This design was run with a modified .lib file in place of the original IHP SG13G2 PDK's. Gate delays, capacitances and power were changed (see the excerpt below), so these are not the results of the original IHP SG13G2. The PDK's .lef, .gds and wire RC files are unchanged.

**config.mk**
```make
export PLATFORM = ihp-sg13g2
export DESIGN_NAME = adv_cfg_sequencer
export DESIGN_NICKNAME = d
export VERILOG_FILES = /design/src/rtl/adv_cfg_sequencer.sv
export SDC_FILE = /design/constraint.sdc
export NUM_CORES = 1
export LEC_CHECK = 0
export BUFFER_PORTS_ARGS = -buffer_cell sg13g2_buf_4
export CORE_UTILIZATION = 53
export CTS_BUF_LIST = sg13g2_buf_16
export CTS_CLUSTER_DIAMETER = 60
export DETAILED_ROUTE_END_ITERATION = 12
export GPL_TIMING_DRIVEN = 0
export LIB_FILES = /design/modified/sg13g2_stdcell_typ_1p20V_25C.lib
export PLACE_DENSITY = 0.9
export SYNTH_ARGS = -nofsm -noshare
export SYNTH_HDL_FRONTEND = slang
export SYNTH_SLANG_ARGS = --single-unit
```
**constraint.sdc**
```tcl
create_clock -name clk -period 1.4 [get_ports clk]
set_clock_uncertainty 0.1 [all_clocks]
set_input_delay 0.21 -clock clk [delete_from_list [all_inputs] [get_ports clk]]
set_output_delay 0.21 -clock clk [all_outputs]
set_load 0.05 [all_outputs]
```
**src/rtl/adv_cfg_sequencer.sv**
```systemverilog
// Power-up and register-init sequencer for the ADV7393 video encoder.
// Pulses the encoder reset, lets it settle, then streams init-ROM entries to the config bus master.
module adv_cfg_sequencer #(
    parameter int RST_TICKS  = 16,
    parameter int WAIT_TICKS = 1000,
    parameter int NUM_REGS   = 32,
    parameter int DELAY_UNIT = 256,
    localparam int AW = (NUM_REGS > 1) ? $clog2(NUM_REGS) : 1
) (
    input  logic          clk,
    input  logic          rst,
    input  logic          start,
    output logic          adv_rst_n,
    output logic [AW-1:0] rom_addr,
    input  logic [15:0]   rom_data,
    output logic          wr_valid,
    input  logic          wr_ready,
    output logic [7:0]    wr_reg,
    output logic [7:0]    wr_data,
    input  logic          wr_err,
    output logic          busy,
    output logic          done,
    output logic          error,
    output logic [AW-1:0] err_index
);

    typedef enum logic [3:0] {
        S_IDLE, S_RST_ASSERT, S_RST_WAIT, S_FETCH, S_LOAD,
        S_WRITE, S_DELAY, S_DONE, S_ERR
    } state_t;

    localparam logic [AW-1:0] LAST_IDX  = AW'(NUM_REGS - 1);
    localparam logic [31:0]   RST_LOAD  = 32'(RST_TICKS - 1);
    localparam logic [31:0]   WAIT_LOAD = 32'(WAIT_TICKS - 1);

    state_t        state_r;
    logic [AW-1:0] idx_r;
    logic [31:0]   cnt_r;

    logic [31:0]   delay_cnt_s;
    logic [AW-1:0] idx_next_s;
    logic          last_s;
    logic          is_delay_s;

    // Decode of the current ROM word and the next index
    always_comb begin
        delay_cnt_s = 32'(rom_data[7:0]) * 32'(DELAY_UNIT);
        idx_next_s  = idx_r + AW'(1);
        last_s      = (idx_r == LAST_IDX);
        is_delay_s  = (rom_data[15:8] == 8'hFF);
    end

    // Sequencer state machine; every output is a register updated on entry to its state
    always_ff @(posedge clk) begin
        if (rst) begin
            state_r   <= S_IDLE;
            idx_r     <= '0;
            cnt_r     <= 32'd0;
            adv_rst_n <= 1'b0;
            rom_addr  <= '0;
            wr_valid  <= 1'b0;
            wr_reg    <= 8'h00;
            wr_data   <= 8'h00;
            busy      <= 1'b0;
            done      <= 1'b0;
            error     <= 1'b0;
            err_index <= '0;
        end else begin
            case (state_r)
                S_IDLE, S_DONE, S_ERR: begin
                    if (start) begin
                        done      <= 1'b0;
                        error     <= 1'b0;
                        err_index <= '0;
                        busy      <= 1'b1;
                        idx_r     <= '0;
                        adv_rst_n <= 1'b0;
                        cnt_r     <= RST_LOAD;
                        state_r   <= S_RST_ASSERT;
                    end
                end
                S_RST_ASSERT: begin
                    if (cnt_r == 32'd0) begin
                        adv_rst_n <= 1'b1;
                        cnt_r     <= WAIT_LOAD;
                        state_r   <= S_RST_WAIT;
                    end else begin
                        cnt_r <= cnt_r - 32'd1;
                    end
                end
                S_RST_WAIT: begin
                    if (cnt_r == 32'd0) begin
                        rom_addr <= idx_r;
                        state_r  <= S_FETCH;
                    end else begin
                        cnt_r <= cnt_r - 32'd1;
                    end
                end
                S_FETCH: begin
                    state_r <= S_LOAD;
                end
                S_LOAD: begin
                    if (is_delay_s) begin
                        cnt_r   <= delay_cnt_s;
                        state_r <= S_DELAY;
                    end else begin
                        wr_reg   <= rom_data[15:8];
                        wr_data  <= rom_data[7:0];
                        wr_valid <= 1'b1;
                        state_r  <= S_WRITE;
                    end
                end
                S_WRITE: begin
                    if (wr_ready) begin
                        wr_valid <= 1'b0;
                        if (wr_err) begin
                            err_index <= idx_r;
                            error     <= 1'b1;
                            busy      <= 1'b0;
                            state_r   <= S_ERR;
                        end else if (last_s) begin
                            busy    <= 1'b0;
                            done    <= 1'b1;
                            state_r <= S_DONE;
                        end else begin
                            idx_r    <= idx_next_s;
                            rom_addr <= idx_next_s;
                            state_r  <= S_FETCH;
                        end
                    end
                end
                S_DELAY: begin
                    // A zero-length delay still spends one cycle here
                    if (cnt_r <= 32'd1) begin
                        if (last_s) begin
                            busy    <= 1'b0;
                            done    <= 1'b1;
                            state_r <= S_DONE;
                        end else begin
                            idx_r    <= idx_next_s;
                            rom_addr <= idx_next_s;
                            state_r  <= S_FETCH;
                        end
                    end else begin
                        cnt_r <= cnt_r - 32'd1;
                    end
                end
                default: begin
                    wr_valid <= 1'b0;
                    busy     <= 1'b0;
                    state_r  <= S_IDLE;
                end
            endcase
        end
    end

endmodule
```
**ihp-sg13g2_excerpts/config.mk**
```make
# Excerpt of ihp-sg13g2/config.mk
# The design's config.mk overrides what is set with ?=.
export DONT_USE_CELLS += \
sg13g2_lgcp_1 \
sg13g2_sighold \
sg13g2_slgcp_1 \
sg13g2_dfrbp_2
export CORE_MARGIN ?= 17.5
export PLACE_DENSITY ?= 0.65
export MIN_ROUTING_LAYER    ?= Metal2
export MAX_ROUTING_LAYER    ?= Metal5
```
**ihp-sg13g2_excerpts/tech.lef**
```lef
# Excerpt of ihp-sg13g2/lef/sg13g2_tech.lef
LAYER Metal2
  TYPE ROUTING ;
  DIRECTION VERTICAL ;
  PITCH 0.48 ;
  WIDTH 0.20 ;
END Metal2
LAYER Metal3
  TYPE ROUTING ;
  DIRECTION HORIZONTAL ;
  PITCH 0.42 ;
  WIDTH 0.20 ;
END Metal3
LAYER Metal4
  TYPE ROUTING ;
  DIRECTION VERTICAL ;
  PITCH 0.48 ;
  WIDTH 0.20 ;
END Metal4
LAYER Metal5
  TYPE ROUTING ;
  DIRECTION HORIZONTAL ;
  PITCH 0.42 ;
  WIDTH 0.20 ;
END Metal5
# Excerpt of ihp-sg13g2/lef/sg13g2_stdcell.lef
SITE CoreSite
  CLASS CORE ;
  SIZE 0.48 BY 3.78 ;
END CoreSite
```
**ihp-sg13g2_excerpts/setRC.tcl**
```tcl
# Excerpt of ihp-sg13g2/setRC.tcl
# Resistance in kohm and capacitance in pF, per um of wire. Final timing uses extracted values instead.
set_layer_rc -layer Metal2 -resistance 2.53519E-03 -capacitance 1.69121E-04
set_layer_rc -layer Metal3 -resistance 1.54329E-03 -capacitance 1.82832E-04
set_layer_rc -layer Metal4 -resistance 6.31424E-04 -capacitance 1.66454E-04
set_layer_rc -layer Metal5 -resistance 6.84051E-04 -capacitance 8.57431E-05
set_wire_rc -signal -resistance 2.07259E-03 -capacitance 1.73072E-04
set_wire_rc -clock -resistance 2.48603E-03 -capacitance 1.44812E-04
```
**ihp-sg13g2_excerpts/modified/cells.lib**
```liberty
/* Modified .lib (not the original IHP SG13G2 values) */
/* Excerpt of the modified library that the flow read. It holds, for a selection of cell families,
   the type with the most instances after synthesis of run 1. It also covers part of the worst setup
   path after layout of run 1. Some of that path's arcs have their delay table, with only the index
   points near the path's slews and loads. Where several tables fit an arc's edges, the slowest sets
   its delay; tables that set no delay on this path are left out. The other tables are samples, cut
   to their first index points. Everything else is left out. */
/* /design/modified/sg13g2_stdcell_typ_1p20V_25C.lib (modified) */
library (sg13g2_stdcell_typ_1p20V_25C) {
  delay_model : table_lookup;
  capacitive_load_unit (1,pf);
  leakage_power_unit : "1pW";
  time_unit : "1ns";
  voltage_unit : "1V";
  nom_voltage : 1.2;
  power_lut_template (POWER_7x7ds1) {
    variable_1 : input_transition_time;
    variable_2 : total_output_net_capacitance;
  }
  lu_table_template (TIMING_DELAY_7x7ds1) {
    variable_1 : input_net_transition;
    variable_2 : total_output_net_capacitance;
  }
  power_lut_template (passive_POWER_7x1ds1) {
    variable_1 : input_transition_time;
  }
  cell (sg13g2_a21oi_1) {
    area : 9.072;
    cell_leakage_power : 154.544;
    pin (Y) {
      direction : "output";
      function : "!((A1*A2)+B1)";
      internal_power () {
        related_pin : "B1";
        rise_power (POWER_7x7ds1) {
          index_1 ("0.0186, 0.0966");
          index_2 ("0.001, 0.0234, 0.039");
          values ( \
            "0.00171973, 0.00206285, 0.0020312", \
            "0.00167415, 0.00187201, 0.00190884" \
          );
        }
      }
    }
    pin (A1) {
      direction : "input";
      capacitance : 0.00283308;
    }
    pin (A2) {
      direction : "input";
      capacitance : 0.00286652;
    }
    pin (B1) {
      direction : "input";
      capacitance : 0.00270559;
    }
  }
  cell (sg13g2_a221oi_1) {
    area : 14.5152;
    pin (Y) {
      direction : "output";
      function : "!((A1*A2)+(B1*B2)+C1)";
      timing () {
        related_pin : "B2";
        timing_sense : negative_unate;
        timing_type : combinational;
        when : "(A1 * !A2 * B1 * !C1)";
        cell_rise (TIMING_DELAY_7x7ds1) {
          index_1 ("0.0186, 0.0966");
          index_2 ("0.001, 0.0234");
          values ( \
            "0.0912356, 0.260865", \
            "0.115827, 0.286951" \
          );
        }
      }
    }
    pin (A1) {
      direction : "input";
      capacitance : 0.00278856;
    }
    pin (A2) {
      direction : "input";
      capacitance : 0.00282232;
    }
    pin (B1) {
      direction : "input";
      capacitance : 0.00274906;
    }
    pin (B2) {
      direction : "input";
      capacitance : 0.00283935;
    }
    pin (C1) {
      direction : "input";
      capacitance : 0.00268455;
    }
  }
  cell (sg13g2_and2_1) {
    area : 9.072;
    cell_leakage_power : 110.088;
    pin (X) {
      direction : "output";
      function : "(A*B)";
      timing () {
        related_pin : "A";
        timing_sense : positive_unate;
        timing_type : combinational;
        cell_rise (TIMING_DELAY_7x7ds1) {
          index_1 ("0.0186, 0.0966");
          index_2 ("0.001, 0.0234, 0.039");
          values ( \
            "0.0411044, 0.0837508, 0.110847", \
            "0.0610621, 0.104312, 0.131361" \
          );
        }
      }
    }
    pin (A) {
      direction : "input";
      capacitance : 0.00310192;
    }
    pin (B) {
      direction : "input";
      capacitance : 0.00309407;
    }
  }
  cell (sg13g2_buf_1) {
    area : 7.2576;
    cell_leakage_power : 86.0473;
    pin (X) {
      direction : "output";
      function : "A";
    }
    pin (A) {
      direction : "input";
      capacitance : 0.00248973;
    }
  }
  cell (sg13g2_buf_8) {
    area : 23.5872;
    pin (X) {
      direction : "output";
      function : "A";
      timing () {
        related_pin : "A";
        timing_sense : positive_unate;
        timing_type : combinational;
        cell_rise (TIMING_DELAY_7x7ds1) {
          index_1 ("0.0186, 0.0966");
          index_2 ("0.001, 0.1872, 0.312");
          values ( \
            "0.0536356, 0.123563, 0.165675", \
            "0.0899314, 0.160987, 0.202956" \
          );
        }
      }
    }
    pin (A) {
      direction : "input";
      capacitance : 0.00942236;
    }
  }
  cell (sg13g2_dfrbpq_1) {
    area : 48.9888;
    cell_leakage_power : 622.83;
    pin (Q) {
      direction : "output";
      function : "IQ";
      timing () {
        related_pin : "CLK";
        timing_sense : non_unate;
        timing_type : rising_edge;
        cell_fall (TIMING_DELAY_7x7ds1) {
          index_1 ("0.0186, 0.0966, 0.174");
          index_2 ("0.001, 0.0234, 0.039, 0.0648");
          values ( \
            "0.154285, 0.209118, 0.243731, 0.300859", \
            "0.191894, 0.246853, 0.281603, 0.338701", \
            "0.217177, 0.272107, 0.306819, 0.363899" \
          );
        }
      }
    }
    pin (CLK) {
      direction : "input";
      capacitance : 0.00321283;
      internal_power () {
        rise_power (passive_POWER_7x1ds1) {
          index_1 ("0.0186, 0.0966, 0.174");
          values ( \
            "0.00961072, 0.00927463, 0.0092976" \
          );
        }
      }
    }
    pin (D) {
      direction : "input";
      capacitance : 0.00164676;
    }
    pin (RESET_B) {
      direction : "input";
      capacitance : 0.00590053;
    }
    ff (IQ,IQN) {
      clear : "RESET_B'";
      clocked_on : "CLK";
      next_state : "D";
    }
  }
  cell (sg13g2_inv_1) {
    area : 5.4432;
    cell_leakage_power : 49.1425;
    pin (Y) {
      direction : "output";
      function : "!(A)";
      timing () {
        related_pin : "A";
        timing_sense : negative_unate;
        timing_type : combinational;
        cell_rise (TIMING_DELAY_7x7ds1) {
          index_1 ("0.0186, 0.0966");
          index_2 ("0.001, 0.0234");
          values ( \
            "0.01748, 0.0721624", \
            "0.0338584, 0.108272" \
          );
        }
      }
    }
    pin (A) {
      direction : "input";
      capacitance : 0.00246601;
    }
  }
  cell (sg13g2_mux2_1) {
    area : 18.144;
    cell_leakage_power : 214.315;
    pin (X) {
      direction : "output";
      function : "(!S*A0)+(S*A1)";
      timing () {
        related_pin : "A0";
        timing_sense : positive_unate;
        timing_type : combinational;
        cell_rise (TIMING_DELAY_7x7ds1) {
          index_1 ("0.0186, 0.0966, 0.174");
          index_2 ("0.001, 0.0234");
          values ( \
            "0.0575442, 0.108982", \
            "0.0834113, 0.135091", \
            "0.101014, 0.153344" \
          );
        }
      }
    }
    pin (A0) {
      direction : "input";
      capacitance : 0.00297519;
    }
    pin (A1) {
      direction : "input";
      capacitance : 0.00308653;
    }
    pin (S) {
      direction : "input";
      capacitance : 0.00540383;
    }
  }
  cell (sg13g2_nand2_1) {
    area : 7.2576;
    cell_leakage_power : 90.1826;
    pin (Y) {
      direction : "output";
      function : "!(A*B)";
      internal_power () {
        related_pin : "B";
        rise_power (POWER_7x7ds1) {
          index_1 ("0.0186, 0.0966");
          index_2 ("0.001, 0.0234");
          values ( \
            "0.0022826, 0.00245524", \
            "0.00210409, 0.00229595" \
          );
        }
      }
    }
    pin (A) {
      direction : "input";
      capacitance : 0.00242418;
    }
    pin (B) {
      direction : "input";
      capacitance : 0.00250162;
    }
  }
  cell (sg13g2_nand2_2) {
    area : 10.8864;
    pin (Y) {
      direction : "output";
      function : "!(A*B)";
      timing () {
        related_pin : "A";
        timing_sense : negative_unate;
        timing_type : combinational;
        cell_fall (TIMING_DELAY_7x7ds1) {
          index_1 ("0.174, 0.3294");
          index_2 ("0.001, 0.0468");
          values ( \
            "0.0495767, 0.168791", \
            "0.0625951, 0.215182" \
          );
        }
      }
    }
    pin (A) {
      direction : "input";
      capacitance : 0.00469696;
    }
    pin (B) {
      direction : "input";
      capacitance : 0.00479903;
    }
  }
  cell (sg13g2_nor2_1) {
    area : 7.2576;
    cell_leakage_power : 105.313;
    pin (Y) {
      direction : "output";
      function : "!(A+B)";
    }
    pin (A) {
      direction : "input";
      capacitance : 0.00361841;
    }
    pin (B) {
      direction : "input";
      capacitance : 0.00347368;
    }
  }
  cell (sg13g2_nor4_1) {
    area : 10.8864;
    pin (Y) {
      direction : "output";
      function : "!(A+B+C+D)";
      timing () {
        related_pin : "A";
        timing_sense : negative_unate;
        timing_type : combinational;
        cell_rise (TIMING_DELAY_7x7ds1) {
          index_1 ("0.0966, 0.174");
          index_2 ("0.001, 0.0234, 0.039");
          values ( \
            "0.107282, 0.310591, 0.450304", \
            "0.120089, 0.325266, 0.465255" \
          );
        }
      }
    }
    pin (A) {
      direction : "input";
      capacitance : 0.00355423;
    }
    pin (B) {
      direction : "input";
      capacitance : 0.00357357;
    }
    pin (C) {
      direction : "input";
      capacitance : 0.00353707;
    }
    pin (D) {
      direction : "input";
      capacitance : 0.00337078;
    }
  }
  cell (sg13g2_o21ai_1) {
    area : 9.072;
    cell_leakage_power : 108.91;
    pin (Y) {
      direction : "output";
      function : "!((A1+A2)*B1)";
      timing () {
        related_pin : "A2";
        timing_sense : negative_unate;
        timing_type : combinational;
        cell_fall (TIMING_DELAY_7x7ds1) {
          index_1 ("0.0186, 0.0966, 0.174");
          index_2 ("0.001, 0.0234");
          values ( \
            "0.0373563, 0.126989", \
            "0.0594373, 0.160304", \
            "0.0715077, 0.187769" \
          );
        }
      }
    }
    pin (A1) {
      direction : "input";
      capacitance : 0.00316926;
    }
    pin (A2) {
      direction : "input";
      capacitance : 0.00314016;
    }
    pin (B1) {
      direction : "input";
      capacitance : 0.00301705;
    }
  }
  cell (sg13g2_or4_1) {
    area : 14.5152;
    cell_leakage_power : 112.939;
    pin (X) {
      direction : "output";
      function : "(A+B+C+D)";
      timing () {
        related_pin : "C";
        timing_sense : positive_unate;
        timing_type : combinational;
        cell_fall (TIMING_DELAY_7x7ds1) {
          index_1 ("0.0186, 0.0966, 0.174, 0.3294");
          index_2 ("0.001, 0.0234");
          values ( \
            "0.151277, 0.230118", \
            "0.174597, 0.25402", \
            "0.19404, 0.27424", \
            "0.224977, 0.30789" \
          );
        }
      }
    }
    pin (A) {
      direction : "input";
      capacitance : 0.00284664;
    }
    pin (B) {
      direction : "input";
      capacitance : 0.00274687;
    }
    pin (C) {
      direction : "input";
      capacitance : 0.00271083;
    }
    pin (D) {
      direction : "input";
      capacitance : 0.00262052;
    }
  }
  cell (sg13g2_tiehi) {
    area : 7.2576;
    cell_leakage_power : 75.4859;
    pin (L_HI) {
      direction : "output";
      function : "1";
    }
  }
  cell (sg13g2_xnor2_1) {
    area : 14.5152;
    cell_leakage_power : 278.517;
    pin (Y) {
      direction : "output";
      function : "!(A^B)";
      timing () {
        related_pin : "A";
        timing_sense : non_unate;
        timing_type : combinational;
        cell_rise (TIMING_DELAY_7x7ds1) {
          index_1 ("0.0186, 0.0966");
          index_2 ("0.001, 0.0234");
          values ( \
            "0.0320937, 0.109985", \
            "0.0483433, 0.128964" \
          );
        }
      }
    }
    pin (A) {
      direction : "input";
      capacitance : 0.00713967;
    }
    pin (B) {
      direction : "input";
      capacitance : 0.00646215;
    }
  }
}
```
Results with the modified .lib:
* Use of the excerpt's cells after synthesis of run 1
Instances and area:
- dfrbpq_1 | count 72, area of all instances 3527.2 um^2
- nand2_1 | count 62, area of all instances 450.0 um^2
- a21oi_1 | count 52, area of all instances 471.7 um^2
- nor2_1 | count 48, area of all instances 348.4 um^2
- o21ai_1 | count 32, area of all instances 290.3 um^2
- buf_1 | count 22, area of all instances 159.7 um^2
- inv_1 | count 17, area of all instances 92.5 um^2
- and2_1 | count 15, area of all instances 136.1 um^2
- a221oi_1 | count 8, area of all instances 116.1 um^2
- or4_1 | count 7, area of all instances 101.6 um^2
- nor4_1 | count 7, area of all instances 76.2 um^2
- xnor2_1 | count 6, area of all instances 87.1 um^2
- mux2_1 | count 3, area of all instances 54.4 um^2
- buf_8 | count 1, area of all instances 23.6 um^2
- nand2_2 | count 1, area of all instances 10.9 um^2
- tiehi | count 1, area of all instances 7.3 um^2
- types not in the excerpt (19) | count 133, area of all instances 1389.3 um^2
- total | count 487, area of all instances 7342.4 um^2

* Worst setup path after layout of run 1, arc by arc
Extracted parasitics: loads include the wires, and delays are computed at the effective capacitance, not at the whole load.
Launch: kind register to register, clock arrival at the launching flip-flop 0.2078 ns
Arc by arc:
- dfrbpq_1 | timing arc CLK->Q, edges rise->fall, wire delay to the input 0.0000 ns, slew at the input 0.0228 ns, load 0.0321 pF, cell delay 0.2301 ns, arrival at the output 0.4379 ns
- nor4_1 | timing arc A->Y, edges fall->rise, wire delay to the input 0.0004 ns, slew at the input 0.1038 ns, load 0.0122 pF, cell delay 0.2098 ns, arrival at the output 0.6482 ns
- nand2_2 | timing arc A->Y, edges rise->fall, wire delay to the input 0.0002 ns, slew at the input 0.1938 ns, load 0.0440 pF, cell delay 0.1665 ns, arrival at the output 0.8150 ns
- or4_1 | timing arc C->X, edges fall->fall, wire delay to the input 0.0008 ns, slew at the input 0.1453 ns, load 0.0221 pF, cell delay 0.2617 ns, arrival at the output 1.0775 ns
- o21ai_1 | timing arc A2->Y, edges fall->rise, wire delay to the input 0.0004 ns, slew at the input 0.0990 ns, load 0.0138 pF, cell delay 0.1734 ns, arrival at the output 1.2513 ns
- buf_2 | timing arc A->X, edges rise->rise, wire delay to the input 0.0004 ns, slew at the input 0.1620 ns, load 0.0324 pF, cell delay 0.1567 ns, arrival at the output 1.4084 ns
- buf_8 | timing arc A->X, edges rise->rise, wire delay to the input 0.0006 ns, slew at the input 0.0750 ns, load 0.0508 pF, cell delay 0.0984 ns, arrival at the output 1.5074 ns
- o21ai_1 | timing arc A2->Y, edges rise->fall, wire delay to the input 0.0011 ns, slew at the input 0.0376 ns, load 0.0095 pF, cell delay 0.0779 ns, arrival at the output 1.5864 ns
- a221oi_1 | timing arc B2->Y, edges fall->rise, wire delay to the input 0.0001 ns, slew at the input 0.0858 ns, load 0.0091 pF, cell delay 0.1739 ns, arrival at the output 1.7605 ns
- nor2_1 | timing arc B->Y, edges rise->fall, wire delay to the input 0.0002 ns, slew at the input 0.1507 ns, load 0.0050 pF, cell delay 0.0516 ns, arrival at the output 1.8122 ns
End of the path: data arrival time 1.8122 ns, required time 1.3882 ns, slack -0.4241 ns

Results with the modified .lib:
==> impl_metrics.yaml, run 1 <==
run_status:
  status: "finished, violations left"
  violations: "fanout limit, setup timing"
hold_path:
  hp-class: "in2reg"
  hold_depth: 3
detailed_routing:
  num_vias: 5054
  route.detailed.drc: 0
  totalWireLength_mm: 23.5
  routedWlPerCell_um: 32.8
  ant_nets: 0
  routed_via_density: 7.06
  drt-initial-drc-count: 838
  wl_metal4_mm: 4.21
  routed-wl-metal3_mm: 9.00
  dr.pass1.iters: 5
  drt-metal2-wl_mm: 10.1
clocking:
  cts_buffers: 17
  htreeDepth: 4
  clk_path_buf_depth: 2
  clock-sinks: 72
  cts_root_buf: "buf_16"
  cts_tree: "built"
  path_clk_slew_ns: 0.02
  ctsHoldBuffers: 0
  clk_latency_ns: 0.21
sta:
  max_freq_mhz: 548
  final-setup-viol-count: 55
  fin_crit_sh_pct: 130
  drv_slew: 0
  worst_pin_slew_ns: 0.320
  max_slew_margin_pct: 87.2
  drv_fanout: 1
  hold_viol: 0
  setup_ws_ns: -0.424
  rsz0062_at_grt: "yes"
  min_period_ns: 1.82
cells_and_area:
  final_cell_mix: "tiehi, buf_1, dfrbpq_1"
  syn_to_final_growth_pct: 47.4
  fin_area_sq_mm: 0.0108
  final_common_cell: "tiehi"
  finalNonFillerCells: 716
  drive_gt1_share_pct: 25.8
  diodes: 0
  fillCellCount: 422
  largest_reg_flops: 32
  nets: 731
  fin_util_pct: 81.5
synthesis:
  synth_cells: 487
  yosysUniqueCellTypes: 35
  avgSynthCellArea_sq_um: 15.1
  synth_warnings: 1
  synth_seq_cells: 72
  syn_area_sq_mm: 0.00734
  synth_top_area_share_pct: 48.0
  synth_seq_area_share_pct: 48.0
  ys.flop_type: "dfrbpq_1"
  yosys.area.top_type: "dfrbpq_1"
  synthTopCellsByArea: "dfrbpq_1, a21oi_1, nand2_1"
floorplan:
  die_h_um: 153
  die_x_um: 153
  core_area_sq_mm: 0.0133
  tap_cells: 0
  ios: 52
  row_count: 30
  die_area_sq_mm: 0.0233
  start_util_pct: 55.3
critical_path:
  required_ns: 1.39
  cp-start-kind: "register"
  cp_data_arrival_time_ns: 1.81
  end_kind: "register"
  critical_path_peak_fanout: 6
  reg2reg_depth: 9
  worstSetupPathType: "reg2reg"
power:
  peakVddDrop_v: 0.0239
  powerDensity_mw_per_mm2: 1380
  power_mw: 14.9
  p_leak_nw: 297
placement:
  post-place-ws_ns: -0.537
  post-dp-hpwl_mm: 12.2
  placedCellCount: 630
  placed_cell_area_sq_mm: 0.00874
  place_congestion: 0.539
  port_buffers: 50
global_route:
  grt_pass1_wl_mm: 31.5
  track_usage_pct: 11.9
  antenna_found_initial: 0
  grt_pass1_vias: 4485
  grt_overflow: 0
  grt_max_degree: 17
job:
  cap_viol_max_count: 0
stage by stage:
stage | TNS [ns] | hold slack, ns
global route | -17.36 | 0.0503
finish | -15.46 | 0.0611
floorplan | -0.199 | 0.163
global placement | -5.46 | 0.170
CTS | -7.69 | 0.0478
detailed placement | -15.91 | 0.177
worst max-delay path, cell delays in order (launching register included):
cell	delay (ns)
dfrbpq_1	0.23
nor4_1	0.21
nand2_2	0.17
or4_1	0.26
o21ai_1	0.17
buf_2	0.16
buf_8	0.10
o21ai_1	0.08
a221oi_1	0.17
nor2_1	0.05
metal layers:
layer,share of wire [%],track usage (%),vias up
Metal5,0.87,0,-
Metal4,18,2.37,46
Metal3,38,16.5,548
Metal2,43,31.0,2335
Metal1,-,-,2125
cell families after synthesis:
family | after synthesis | share of synthesized area, %
AND/OR/NAND/NOR | 235 | 28.2
AO/OA/AOI/OAI | 113 | 15.3
flip-flops | 72 | 48.0
buffers and inverters | 52 | 5.46
XOR/XNOR | 11 | 2.17
multiplexers | 3 | 0.741
other | 1 | 0.0988
power breakdown:
| part | switching, mW | total [mW] | internal, mW |
|---|---|---|---|
| sequential | 0.307 | 3.32 | 3.01 |
| combinational | 3.81 | 8.26 | 4.46 |
| clock | 0.803 | 3.36 | 2.55 |
| total | 4.92 | 14.9 | 10.0 |
Yosys cell counts, types with 8 or more instances:
cell type   n
dfrbpq_1   72
nand2_1    62
a21oi_1    52
nor2_1     48
o21ai_1    32
buf_1      22
nand2b_1   22
nor3_1     19
inv_1      17
and2_1     15
nand3_1    15
a22oi_1    13
nand4_1    10
nor2b_1    10
buf_2       9
a221oi_1    8
final timing paths:
path	startpoint	end	slack [ns]
worst max-delay path	cnt_r[10]$_SDFFE_PP0P_	cnt_r[11]$_SDFFE_PP0P_	-0.42
worst min-delay path	rom_data[15]	wr_reg[7]$_SDFFE_PP0P_	0.06
worst max register to register	cnt_r[10]$_SDFFE_PP0P_	cnt_r[11]$_SDFFE_PP0P_	-0.42
worst min register to register	wr_reg[7]$_SDFFE_PP0P_	wr_reg[7]$_SDFFE_PP0P_	0.18
timing repair:
| item | CTS | global route |
|---|---|---|
| setup buffers | 37 | 37 |
| resized for setup | 78 | 58 |
| pin swaps | 46 | 37 |
| endpoints found under the setup margin | 60 | 67 |
cell type report:
class / count / area [sq um] / share of cell area [%]
clock inverters: 8 / 43.5 / 0.402
clock buffers: 17 / 771 / 7.13
flip-flops and latches: 72 / 3540 / 32.7
tie cells: 72 / 523 / 4.83
inverters: 17 / 92.5 / 0.855
multi-input cells: 362 / 3680 / 34.0
plain buffers: 26 / 325 / 3.00
repair buffers: 142 / 1840 / 17.0
Note: power is estimated with default switching activity, not from simulation.
==> run 2, diff against run 1 <==
==> constraint.sdc (replaced) <==
create_clock -name clk -period 1.4 [get_ports clk]
set_clock_uncertainty 0.1 [all_clocks]
set_input_delay 0.14 -clock clk [delete_from_list [all_inputs] [get_ports clk]]
set_output_delay 0.14 -clock clk [all_outputs]
set_load 0.05 [all_outputs]
Results with the modified .lib:
==> impl_metrics.yaml, run 2 (synthesized netlist as in run 1, its figures left out) <==
clocking:
  cts_root_buf: "buf_16"
  clock-sinks: 72
  cts_buffers: 17
  clk_latency_ns: 0.21
  htreeDepth: 4
  cts_tree: "built"
  clk_path_buf_depth: 2
  path_clk_slew_ns: 0.02
floorplan:
  row_count: 30
  die_area_sq_mm: 0.0233
  tap_cells: 0
  start_util_pct: 55.3
  ios: 52
  core_area_sq_mm: 0.0133
  die_x_um: 153
  die_h_um: 153
critical_path:
  cp-start-kind: "register"
  slowest_stage: "or4_1"
  timing.rr.start: "cnt_r[3]$_SDFFE_PP0P_"
  worstSetupPathType: "reg2reg"
  end_kind: "register"
  cpPeakStageDelay_ns: 0.22
  required_ns: 1.38
  cp_data_arrival_time_ns: 1.75
  critical_path_peak_fanout: 8
  cp-startpoint: "cnt_r[3]$_SDFFE_PP0P_"
  critPathTopFamily: "simple AND/OR/NAND/NOR gates"
  critPathBufInv: 6
  path_cells: "or4_1 > buf_2 > or3_1 > nor4_2 > a221oi_1 > buf_4 > buf_8 > buf_16 > buf_16 > buf_1 > o21ai_1 > a22oi_1 > nor2_1"
  reg2reg_to: "cnt_r[16]$_SDFFE_PP0P_"
  ff2ff_setup_slack_ns: -0.37
  reg2reg_depth: 13
  path_common_cell: "buf_16"
detailed_routing:
  route.detailed.drc: 0
  routedWlPerCell_um: 31.5
  drt-initial-drc-count: 772
  totalWireLength_mm: 22.7
  num_vias: 4962
  dr.pass1.iters: 5
  ant_nets: 0
  routed_via_density: 6.88
hold_path:
  hold_depth: 3
  hp-start: "rom_data[1]"
  holdPathEnd: "wr_data[1]$_SDFFE_PP0P_"
  hp-class: "in2reg"
cells_and_area:
  final_common_cell: "tiehi"
  syn_to_final_growth_pct: 48.5
  largest_reg_flops: 32
  final_cell_mix: "tiehi, dfrbpq_1, buf_1"
  diodes: 0
  fillCellCount: 409
  drive_gt1_share_pct: 25.5
  fin_util_pct: 82.1
  nets: 736
placement:
  post-dp-hpwl_mm: 12.2
  port_buffers: 50
  place_congestion: 0.539
global_route:
  grt_pass1_vias: 4549
  track_usage_pct: 12.4
  grt_pass1_wl_mm: 32.6
  antenna_found_initial: 0
  grt_overflow: 0
  grt_max_degree: 17
sta:
  drv_fanout: 1
  worst_pin_slew_ns: 0.239
  min_period_ns: 1.77
  max_freq_mhz: 566
  setup_ws_ns: -0.366
  max_slew_margin_pct: 90.5
  rsz0062_at_grt: "yes"
  final-setup-viol-count: 48
  tns_ns: -12.95
  hold_viol: 0
  drv_slew: 0
  fin_crit_sh_pct: 126
job:
  cap_viol_max_count: 0
power:
  p_leak_nw: 294
  peakVddDrop_v: 0.0219
  powerDensity_mw_per_mm2: 1350
run_status:
  status: "finished, violations left"
  violations: "fanout limit, setup timing"
[run 2: cell types whose count changed in the layout (fill, tap and decap cells not counted), moves of 3 or more]
cell,delta
buf_2,+3
buf_8,-4
buf_1,-9
dlygate4sd3_1,+15
[run 2: timing repair]
item                       CTS  global route
setup buffers               37            28
hold endpoints to repair    15             0
gates resized for setup     78            50
hold buffers                15             0
setup endpoints to repair   60            67
pin swaps                   46            32
[run 2: cell type report]
type	instances	area [sq um]	share of cell area [%]
Sequential cell	72	3540	32.5
Buffer	26	327	3.00
Clock buffer	17	771	7.07
Timing Repair Buffer	147	1920	17.6
Clock inverter	8	43.5	0.399
Multi-Input combinational cell	362	3680	33.8
Inverter	17	92.5	0.849
Tie cell	72	523	4.79
[run 2: worst register-to-register path, stage delays in order, from the launching register on]
cell and delay (ns):
dfrbpq_2 0.18, or4_1 0.22, buf_2 0.10, or3_1 0.16
nor4_2 0.12, a221oi_1 0.15, buf_4 0.13, buf_8 0.09
buf_16 0.07, buf_16 0.07, buf_1 0.06, o21ai_1 0.04
a22oi_1 0.07, nor2_1 0.07
[run 2: metrics by stage]
| step | area (sq um) | cells | worst slack (ns) | hold WS, ns | total power, mW |
|---|---|---|---|---|---|
| 4_1_cts | 10500 | 703 | -0.238 | 0.000809 | 13.0 |
| 6_report | 10900 | 721 | -0.366 | 0.0250 | 14.7 |
| 3_3_place_gp | 8580 | 608 | -0.185 | 0.170 | 7.28 |
| 2_1_floorplan | 7860 | 558 | -0.0199 | 0.133 | 6.50 |
| 3_5_place_dp | 8740 | 630 | -0.537 | 0.177 | 7.57 |
| 5_1_grt | 10900 | 721 | -0.398 | 0.0243 | 15.1 |
[run 2: worst max path at each step]
stage	cells past startpoint	endpoint	slack, ns
floorplan	9	cnt_r[30]$_SDFFE_PP0P_	-0.02
CTS	10	cnt_r[11]$_SDFFE_PP0P_	-0.24
finish	13	cnt_r[16]$_SDFFE_PP0P_	-0.37
detailed placement	13	cnt_r[7]$_SDFFE_PP0P_	-0.54
global route	13	cnt_r[16]$_SDFFE_PP0P_	-0.40
global placement	10	cnt_r[14]$_SDFFE_PP0P_	-0.18
[run 2: metal layers]
layer,wire (um),part of all wire [%],track usage [%],vias up
Metal2,10200,45,33.0,2261
Metal5,195,0.86,0,-
Metal1,-,-,-,2137
Metal4,3650,16,2.59,29
Metal3,8630,38,16.4,535
[run 2: power breakdown]
group | total (mW) | switching (mW) | internal, mW
registers | 3.32 | 0.302 | 3.02
logic | 8.01 | 3.68 | 4.33
clock network | 3.35 | 0.803 | 2.55
total | 14.7 | 4.78 | 9.90
==> run 3, diff against run 2 <==
REMOVE_ABC_BUFFERS = 1   (was default)
SLEW_MARGIN = 40   (was default)
Results with the modified .lib:
==> impl_metrics.yaml, run 3 (synthesized netlist as in run 1, its figures left out) <==
detailed_routing:
  num_vias: 4742
  routed_via_density: 6.65
  dr.pass1.iters: 4
  totalWireLength_mm: 21.0
  drt-initial-drc-count: 648
  routedWlPerCell_um: 29.4
  route.detailed.drc: 0
  ant_nets: 0
placement:
  placedCellCount: 611
  place_congestion: 0.495
  port_buffers: 51
  post-dp-hpwl_mm: 11.1
  post-place-ws_ns: -0.644
power:
  powerDensity_mw_per_mm2: 1310
  swShare_pct: 32.5
  power.share.clock_pct: 23.9
  switchingPower_mw: 4.54
  internal_power_mw: 9.42
  power_frac_comb_pct: 52.2
  p_seq_share_pct: 23.9
  peakVddDrop_v: 0.0145
  p_leak_nw: 308
critical_path:
  required_ns: 1.39
  worstSetupPathType: "reg2reg"
  cp-startpoint: "state_r[0]$_SDFFE_PP0P_"
  end_kind: "register"
  cp_data_arrival_time_ns: 1.71
  timing.rr.start: "state_r[0]$_SDFFE_PP0P_"
  ff2ff_setup_slack_ns: -0.33
  critical_path_peak_fanout: 8
  cp-start-kind: "register"
sta:
  max_freq_mhz: 580
  whs_ns: 0.0197
  max_slew_margin_pct: 89.7
  drv_slew: 0
  rsz0062_at_grt: "yes"
  setup_ws_ns: -0.325
  worst_pin_slew_ns: 0.259
  fin_crit_sh_pct: 123
  final-setup-viol-count: 47
  hold_viol: 0
  min_period_ns: 1.73
  drv_fanout: 1
cells_and_area:
  finalNonFillerCells: 713
  largest_reg_flops: 32
  final_common_cell: "tiehi"
  syn_to_final_growth_pct: 44.8
  final_cell_mix: "tiehi, dfrbpq_1, buf_1"
  diodes: 0
  nets: 728
  drive_gt1_share_pct: 22.9
run_status:
  status: "finished, violations left"
  violations: "fanout limit, setup timing"
clocking:
  clock-sinks: 72
  clk_path_buf_depth: 2
  cts_tree: "built"
  htreeDepth: 4
  path_clk_slew_ns: 0.02
  cts_root_buf: "buf_16"
  cts_buffers: 17
  clk_latency_ns: 0.21
global_route:
  grt_max_degree: 17
  antenna_found_initial: 0
  track_usage_pct: 11.6
  grt_pass1_wl_mm: 31.2
  grt_overflow: 0
  grt_pass1_vias: 4545
hold_path:
  hp-start: "rom_data[10]"
  hp-class: "in2reg"
job:
  cap_viol_max_count: 0
floorplan:
  tap_cells: 0
  die_area_sq_mm: 0.0233
  die_h_um: 153
  ios: 52
  start_util_pct: 55.3
  die_x_um: 153
  row_count: 30
  core_area_sq_mm: 0.0133
-- run 3: changes by cell type in the layout (fill, tap and decap cells not counted), moves of 3 or more --
| cell | change |
|---|---|
| buf_4 | +5 |
| a21oi_2 | -6 |
| nand2_2 | -3 |
| nand2_1 | +3 |
| buf_2 | -10 |
| buf_16 | -5 |
| a21oi_1 | +6 |
-- run 3: path summary, 6_finish.rpt --
kind | end | cells after the start
max | cnt_r[13]$_SDFFE_PP0P_ | 11
min | wr_reg[2]$_SDFFE_PP0P_ | 3
max reg2reg | cnt_r[13]$_SDFFE_PP0P_ | 11
min reg2reg | wr_data[4]$_SDFFE_PP0P_ | 2
-- run 3: layout make-up --
class                   count  area [sq um]
repair buffers            165          2030
clock inverters             8          43.5
tie cells                  72           523
multi-input cells         362          3630
inverters                  17          92.5
flip-flops and latches     72          3540
fillers                   448          2650
clock buffers              17           771
-- run 3: layer usage --
layer   wire length [um]  up-vias  GRT usage, %
Metal1                 -     2126             -
Metal2             10400     2164          31.8
Metal3              7540      436          15.1
Metal4              2980       16          2.10
Metal5                83        -             0
-- run 3: timing repair --
action	CTS	global route
endpoints found under the setup margin	63	52
setup buffers	51	20
resized for setup	78	30
pin swaps	44	31
hold buffers	15	0
gates cloned	0	0
endpoints found under the hold margin	15	0
-- run 3: worst max-delay path, cell delays in order (launching register included) --
cell,delay (ns)
dfrbpq_1,0.20
buf_8,0.09
buf_4,0.10
nand2b_1,0.17
a21oi_2,0.22
o21ai_1,0.09
buf_2,0.10
buf_8,0.08
buf_8,0.07
o21ai_1,0.16
nand3b_1,0.17
nand2_1,0.05
-- run 3: power by group through the flow --
stage	clock, mW	combinational [mW]	sequential, mW
floorplan	0	2.76	3.34
global placement	0	3.44	3.26
detailed placement	0	3.92	3.28
CTS	3.34	5.86	3.28
global route	3.44	7.65	3.36
finish	3.34	7.29	3.33
-- run 3: through the flow --
stage / setup TNS, ns / power (mW) / utilization (%) / area, sq um
after global routing: -16.39 / 14.5 / 80.1 / 10600
after detailed placement: -19.71 / 7.20 / 64.4 / 8560
final: -12.17 / 14.0 / 80.1 / 10600
after global placement: -39.53 / 6.70 / 62.4 / 8290
after floorplan: -19.23 / 6.09 / - / 7550
after CTS: -6.46 / 12.5 / 78.1 / 10400
